$ cat src/rtl/icache.sv
// icache: direct-mapped, one-word-per-line instruction cache sitting between the
// fetch unit and the memory controller's instruction port.
//
// Ports
//   clk, rst                       clock, synchronous active-high reset
//   rdy                            global ready; low freezes every register
//   fetch_valid, fetch_pc          fetch request (accepted only while fetch_ready)
//   fetch_ready                    high in IDLE (outside reset)
//   clear                          redirect: drop the current/pending response
//   ins_valid, ins_out, ins_pc     one-cycle instruction response
//   mc_req, mc_addr                one-cycle word read request to the MC
//   mc_ins, mc_ins_rdy             word returned by the MC
//
// Hits answer one cycle after the request. A miss pulses mc_req once; the MC
// queues it, so there is never a retry. A redirect during a miss moves to DRAIN:
// the returning word still fills the line (it is correct for mc_addr) but is not
// forwarded to fetch.
module icache #(
  parameter int INDEX_BITS = 6
) (
  input  logic        clk,
  input  logic        rst,
  input  logic        rdy,
  input  logic        fetch_valid,
  input  logic [31:0] fetch_pc,
  output logic        fetch_ready,
  input  logic        clear,
  output logic        ins_valid,
  output logic [31:0] ins_out,
  output logic [31:0] ins_pc,
  output logic        mc_req,
  output logic [31:0] mc_addr,
  input  logic [31:0] mc_ins,
  input  logic        mc_ins_rdy
);
  localparam int NUM_LINES = 1 << INDEX_BITS;
  localparam int TAG_BITS  = 30 - INDEX_BITS;

  typedef enum logic [1:0] {S_IDLE, S_WAIT, S_DRAIN} state_t;

  state_t state_q, state_d;

  logic [NUM_LINES-1:0] valid_q;
  logic [TAG_BITS-1:0]  tag_mem  [NUM_LINES];
  logic [31:0]          data_mem [NUM_LINES];

  logic [INDEX_BITS-1:0] fidx, midx;
  logic [TAG_BITS-1:0]   ftag, mtag;
  logic                  hit;

  // per-cycle strobes decoded from the FSM
  logic hit_en, miss_en, fill_en, fwd_en;

  assign fidx = fetch_pc[INDEX_BITS+1:2];
  assign ftag = fetch_pc[31:INDEX_BITS+2];
  assign midx = mc_addr[INDEX_BITS+1:2];
  assign mtag = mc_addr[31:INDEX_BITS+2];
  assign hit  = valid_q[fidx] && (tag_mem[fidx] == ftag);

  assign fetch_ready = (state_q == S_IDLE) && !rst;

  always_ff @(posedge clk) begin
    if (rst)      state_q <= S_IDLE;
    else if (rdy) state_q <= state_d;
  end

  always_comb begin
    state_d = state_q;
    hit_en  = 1'b0;
    miss_en = 1'b0;
    fill_en = 1'b0;
    fwd_en  = 1'b0;
    case (state_q)
      S_IDLE: begin
        // clear wins over a same-cycle request, hit or miss
        if (fetch_valid && !clear) begin
          if (hit) hit_en = 1'b1;
          else begin
            miss_en = 1'b1;
            state_d = S_WAIT;
          end
        end
      end
      S_WAIT: begin
        if (mc_ins_rdy) begin
          fill_en = 1'b1;
          fwd_en  = !clear;
          state_d = S_IDLE;
        end else if (clear) begin
          state_d = S_DRAIN;
        end
      end
      S_DRAIN: begin
        if (mc_ins_rdy) begin
          fill_en = 1'b1;
          state_d = S_IDLE;
        end
      end
      default: state_d = S_IDLE;
    endcase
  end

  always_ff @(posedge clk) begin
    if (rst) begin
      valid_q   <= '0;
      ins_valid <= 1'b0;
      ins_out   <= '0;
      ins_pc    <= '0;
      mc_req    <= 1'b0;
      mc_addr   <= '0;
    end else if (rdy) begin
      ins_valid <= hit_en | fwd_en;
      mc_req    <= miss_en;
      if (hit_en) begin
        ins_out <= data_mem[fidx];
        ins_pc  <= fetch_pc;
      end
      if (fwd_en) begin
        ins_out <= mc_ins;
        ins_pc  <= mc_addr;
      end
      if (miss_en) mc_addr <= {fetch_pc[31:2], 2'b00};
      if (fill_en) valid_q[midx] <= 1'b1;
    end
  end

  // tag/data arrays carry no reset; valid_q alone qualifies them
  always_ff @(posedge clk) begin
    if (!rst && rdy && fill_en) begin
      tag_mem[midx]  <= mtag;
      data_mem[midx] <= mc_ins;
    end
  end

endmodule
$ cat config.mk
export PLATFORM = ihp-sg13g2
export DESIGN_NAME = icache
export DESIGN_NICKNAME = d
export VERILOG_FILES = /design/src/rtl/icache.sv
export SDC_FILE = /design/constraint.sdc
export NUM_CORES = 2
export LEC_CHECK = 0
export BUFFER_PORTS_ARGS = -buffer_cell sg13g2_buf_4
export CORE_ASPECT_RATIO = 0.75
export CORE_MARGIN = 30
export CORE_UTILIZATION = 55
export CTS_CLUSTER_DIAMETER = 60
export CTS_CLUSTER_SIZE = 8
export DETAILED_ROUTE_END_ITERATION = 6
export GPL_ROUTABILITY_DRIVEN = 0
export GPL_TIMING_DRIVEN = 0
export PLACE_DENSITY = 0.74
export SYNTH_ARGS = -nofsm -noshare
export SYNTH_HDL_FRONTEND = slang
export SYNTH_SLANG_ARGS = --single-unit
export TNS_END_PERCENT = 50
$ cat constraint.sdc
create_clock -name clk -period 3.15 [get_ports clk]
set_input_delay 0.315 -clock clk [delete_from_list [all_inputs] [get_ports clk]]
set_output_delay 0.315 -clock clk [all_outputs]
set_load 0.01 [all_outputs]
Word level (Yosys, flattened, before mapping)

Memories as Yosys holds them, arrays and structs flattened.
Index checks and enable logic that the tools add are counted.
W data, S select, Z words.

Muxes and demuxes: 26
Eq/ne operators: 7
Magnitude comparators: 3
Reduce and logical (&&, ||, !) cells: 15
Bitwise logic cells: 2

Operator list:

| operator             | number |
|---|---|
| $mux W32             | 4 |
| $or A64 B64 Y64      | 1 |
| $eq A24 B24 Y1       | 1 |
| $lt A6 B7 Y1 const B | 2 |
| $mux W1              | 14 |
| $mux W2              | 5 |
| $bmux W1 S6          | 1 |
| $demux W1 S6         | 1 |
| $ge A6 B1 Y1 const B | 1 |
| $logic_and A1 B1 Y1  | 6 |
| $pmux W2 S3          | 1 |
| $reduce_and A2 Y1    | 3 |
| $reduce_and A5 Y1    | 1 |
| $ne A2 B2 Y1 const B | 2 |
| $ne A3 B3 Y1 const B | 1 |
| $eq A2 B1 Y1 const B | 1 |
| $eq A2 B2 Y1 const B | 1 |
| $logic_not A1 Y1     | 2 |
| $logic_not A2 Y1     | 1 |
| $ne A2 B1 Y1 const B | 1 |
| $reduce_bool A2 Y1   | 1 |
| $reduce_or A2 Y1     | 1 |
| $or A1 B1 Y1         | 1 |

Output and inout bits: 99
Register bits after elaboration: 162
Memories kept: 2
RAM bits: 3584

Memories:

| name     | depth | width | rd ports | clocked after Yosys merged registers in | wr ports | RTL line | source |
|---|---|---|---|---|---|---|---|
| data_mem | 64    | 32    | 1        | 0                                       | 1        | 45       | `logic [31:0] data_mem [NUM_LINES];` |
| tag_mem  | 64    | 24    | 1        | 0                                       | 1        | 44       | `logic [TAG_BITS-1:0] tag_mem [NUM_LINES];` |

Longest topological paths before layout

Word-level depth: 8
Mapped depth: 19
Depth with buffers taken out: 11

Worst setup path after synthesis

No wires, ideal clock.

Kind: input to register
Start: input port fetch_pc[4]
End: register ins_out[17]
Setup slack: 749 ps
Required time: 3012 ps
Stages on the path: 17
Data arrival time: 2263 ps
Cells stage by stage: buf_16 buf_16 buf_16 mux4_1 mux2_1 a221oi_1 and2_1 nand4_1 xor2_1 a221oi_1 and4_1 and4_1 buf_8 o21ai_1 buf_8 buf_16 a221oi_1

Word-level cells in the longest chain between the ends: 8
Elaborated cells between the ends (all ways): 13
Classes of those cells: eq/ne: 1; mux: 7; reduce/logical: 3; memory: 2

RTL lines:

| what                                           | RTL line | source |
|---|---|---|
| start, declared                                | 25       | `input logic [31:0] fetch_pc,` |
| $mem_v2 Z64 W24 or $bmux W1 S6 (tied branches) | n/a      |  |
| $eq A24 B24 Y1 or $mux W1 (tied branches)      | 58       | `assign hit = valid_q[fidx] && (tag_mem[fidx] == ftag);` |
| $logic_and A1 B1 Y1                            | 58       |  |
| $mux W1                                        | 77       | `if (hit) hit_en = 1'b1;` |
| $mux W1                                        | 76       | `if (fetch_valid && !clear) begin` |
| $mux W1                                        | 73       | `case (state_q)` |
| $reduce_bool A2 Y1 (no source line)            | n/a      |  |
| $reduce_and A2 Y1 (no source line)             | n/a      |  |
| end signal, assigned                           | 115      | `ins_out <= data_mem[fidx];` |
| end signal, assigned                           | 119      | `ins_out <= mc_ins;` |
| end, declared                                  | 29       | `output logic [31:0] ins_out,` |

Several ways; a longest one is shown, not always the timed one. The select of a mux whose other input is x is not followed.
A chain may end at the register's enable or synchronous reset.

Worst setup path after layout

Start: input port fetch_pc[7]
End: register ins_out[20]

The elaborated chain is that of the path after synthesis.

==> summary.txt <==
CTS
  • Longest Clk Path Bufs: 4
  • Worst-path clk slew: 0.02 ns
  • CTS tree: done
  • H-tree levels: 7
  • # clock sinks: 3,746
  • Inserted Clock Buffers: 615
  • Clock Latency Late Sink: 0.53 ns
  • Root Buffer: buf_16

Hold path
  • Min-Delay Path Class: input pin to flop

Global route
  • First-pass GRT wire length: 1,451,000 um
  • Vias in the first global route: 118,704
  • All-Layer GR Usage: 0.2137
  • Aggregate global routing overflow: 0
  • Pin count of the biggest net entering global routing: 17
  • Initial antenna violation count: 28

Placed design
  • Final HPWL DP: 918,100 um
  • IO buf count: 116
  • Worst slack at placement: -7.174 ns
  • Cells after DPL: 16,250

Route
  • DRC Markers: 0
  • WL final: 1,160,000 um
  • Initial DRC Count: 12,485
  • Wire per inst: 67.94 um
  • Vias: 120,987
  • Vias per cell: 7.084
  • TritonRoute pass-1 iters: 5
  • Post-route ant nets: 0

Yosys
  • Syn Std Cell Area: 315,800 um2
  • Synth area leader: dfrbpq_1
  • Share of the synthesized area in the top cell type: 0.5810
  • Yosys Warn Count: 1
  • Flops & latches, synth: 3,746
  • Post-Syn Instances: 11,251
  • Post-synthesis mux area share: 0.3381
  • Post-synthesis sequential area ratio: 0.5810
  • Prevailing post-synth register cell: dfrbpq_1
  • Synth unique cells: 38
  • Post-synth top cells: 3,820 x mux2_1, 3,746 x dfrbpq_1, 984 x mux4_1
  • Post-synthesis simple-gate area fraction: 0.02134
  • Share of the synthesized netlist area taken by xor and xnor gates: 0.0008272
  • Largest family of logic cells by synthesized area: multiplexers
  • Complex-gate fraction of the synthesized area: 0.01523
  • Top post-synthesis cells by area: dfrbpq_1 58%, mux2_1 22%, mux4_1 12%, buf_1 1.8%, buf_2 1.0%
  • Top-count cell post-synth: mux2_1
  • Mean Syn Cell Area: 28.07 um2

Setup path
  • CP peak stage delay: 0.50 ns
  • CP Max Fanout: 8
  • CP top delay family: buffers and inverters
  • Slowest CP cell: buf_1
  • Buf+Inv Stages, Crit Path: 12
  • Critical Path Sink Type: flop
  • Worst-path cell chain: buf_2 -> buf_8 -> buf_2 -> buf_8 -> buf_2 -> buf_2 -> buf_1 -> nor3_1 -> nor4_1 -> nand3_1 -> o21ai_1 -> xor2_1 -> nor4_1 -> and4_1 -> buf_1 -> and4_1 -> o21ai_1 -> buf_8 -> buf_16 -> buf_16 -> buf_16 -> a221oi_1
  • Critical path startpoint category: input pin
  • Critical path class: input pin to flop
  • CP most frequent cell: buf_2
  • Arrival time worst endpoint: 4.20 ns
  • Required time of the critical path: 3.51 ns

Floorplanning
  • Die H: 716.3 um
  • CORE AREA: 571,900 um2
  • Tap cells: 0
  • Die W: 935.0 um
  • Starting Density: 0.5523
  • Cell Rows: 173
  • Boundary pin count: 169
  • Full die area: 669,800 um2

Pwr
  • PwrDens: 300.1 nW/um2
  • Worst vdd ir: 17,980 uV
  • P_leak: 14,510 nW

Outcome
  • Failing checks: max-fanout violations, negative setup slack
  • Status: finished, violations left

Timing
  • Max-slew headroom: 0.5931
  • Fraction of the cycle the final worst path needs: 1.219
  • Peak Freq: 0.2604 GHz
  • Unrepaired setup endpoints after global routing: true
  • Final clock skew: 0.03517 ns
  • Final Worst Setup Slack: -0.6896 ns
  • Final setup violation count: 123
  • Worst Tran Pin Value: 1.020 ns
  • Hold Violations, Final: 0
  • Period minus WS final: 3.840 ns
  • Max-fanout violation count: 13
  • Fin. max-slew vios: 0

Layout
  • Fin nets: 17,059
  • Area growth syn-to-layout: 23.26%
  • Final Non-Filler Cells: 17,079
  • Share of cells above drive strength 1: 0.1104

Run
  • Max Cap Viol: 0
cell families (layout without fill, tap and decap cells):
group / count (synthesis) / after routing
AO/OA/AOI/OAI: 454 / 454
XOR/XNOR: 18 / 18
buffers and inverters: 1439 / 3502
flip-flops: 3746 / 3746
multiplexers: 4804 / 4804
other: 2 / 3767
AND/OR/NAND/NOR: 788 / 788
placed cells by master (no fill, tap or decap), types with 6 or more instances in the layout:
| cell type | n |
|---|---|
| a21o_1 | 10 |
| a21oi_1 | 81 |
| a21oi_2 | 18 |
| a221oi_1 | 100 |
| a22oi_1 | 63 |
| and2_1 | 30 |
| and3_1 | 13 |
| antennanp | 19 |
| buf_1 | 1480 |
| buf_16 | 727 |
| buf_2 | 605 |
| buf_4 | 320 |
| buf_8 | 171 |
| dfrbpq_1 | 3744 |
| dlygate4sd3_1 | 59 |
| inv_1 | 127 |
| inv_2 | 12 |
| mux2_1 | 3817 |
| mux4_1 | 984 |
| nand2_1 | 120 |
| nand2_2 | 6 |
| nand2b_1 | 147 |
| nand3_1 | 44 |
| nand4_1 | 7 |
| nor2_1 | 215 |
| nor2b_1 | 108 |
| nor3_1 | 29 |
| nor4_1 | 24 |
| nor4_2 | 7 |
| o21ai_1 | 182 |
| or2_1 | 11 |
| or3_1 | 6 |
| tiehi | 3746 |
| xnor2_1 | 8 |
| xor2_1 | 10 |
path summary, 6_finish.rpt:
kind / from / end / slack, ns / cells past startpoint
worst max-delay path: fetch_pc[7] / ins_out[20] / -0.69 / 22
worst min-delay path: mc_ins[12] / data_mem[3][12] / 0.27 / 3
worst min register to register: valid_q[11] / valid_q[11] / 0.29 / 2
worst max register to register: state_q[0] / ins_out[8] / -0.38 / 12
area by class of cell:
cell class,count,area [um2]
timing repair buffer,1381,15250
tie,3748,27200
inverter,108,602.4
multi-input combinational,6064,118800
buffer,1325,13880
clock buffer,656,29710
sequential,3746,183500
fill,23364,182600
clock inverter,32,194.1
antenna,19,103.4
routing by layer:
| layer | GRT usage | part of all wire | wire length (um) |
|---|---|---|---|
| Metal2 | 0.3686 | 0.36 | 413100 |
| Metal3 | 0.3930 | 0.49 | 573800 |
| Metal4 | 0.03426 | 0.077 | 89770 |
| Metal5 | 0.05266 | 0.072 | 83690 |
sequential cells by signal (all words and copies together), names as in the netlist:
signal,count
valid_q,64
ins_valid,1
tag_mem,1536
state_q,2
mc_req,1
data_mem,2048
ins_out,32
ins_pc,32
mc_addr,30
through the flow:
step	utilization	total power, mW	instance area, um2	hold slack, ns	TNS, ns
after floorplan	-	68.27	343000	0.2676	0
after global placement	0.6028	70.15	344700	0.2785	-97.94
after detailed placement	0.6172	70.76	353000	0.2844	-1151.06
after CTS	0.6793	115.6	388500	0.005368	-11.38
after global routing	0.6807	117.7	389300	0.04345	-18.85
final	0.6807	116.8	389300	0.2654	-53.08
worst register-to-register path, stage delays in order (launching register included):
cell,delay [ns]
dfrbpq_1,0.17
buf_1,0.14
and2_1,0.12
buf_1,0.10
nand2_1,0.05
buf_1,0.09
buf_1,0.46
buf_2,0.48
buf_1,0.41
buf_1,0.65
a21oi_1,0.49
nor2_1,0.13
a221oi_1,0.09
repair_timing:
action | CTS | global route
endpoints found under the hold margin | 109 | 7
hold buffers | 56 | 3
pin swaps | 57 | 25
setup buffers | 62 | 10
resized for setup | 799 | 136
endpoints found under the setup margin | 1382 | 946
power by group:
part | total, mW | internal, mW | switching (mW)
combinational | 6.04 | 2.30 | 3.74
clock | 46.0 | 30.2 | 15.8
sequential | 64.7 | 64.7 | 0.0646
total | 117 | 97.2 | 19.6
Note: power is estimated with default switching activity, not from simulation.
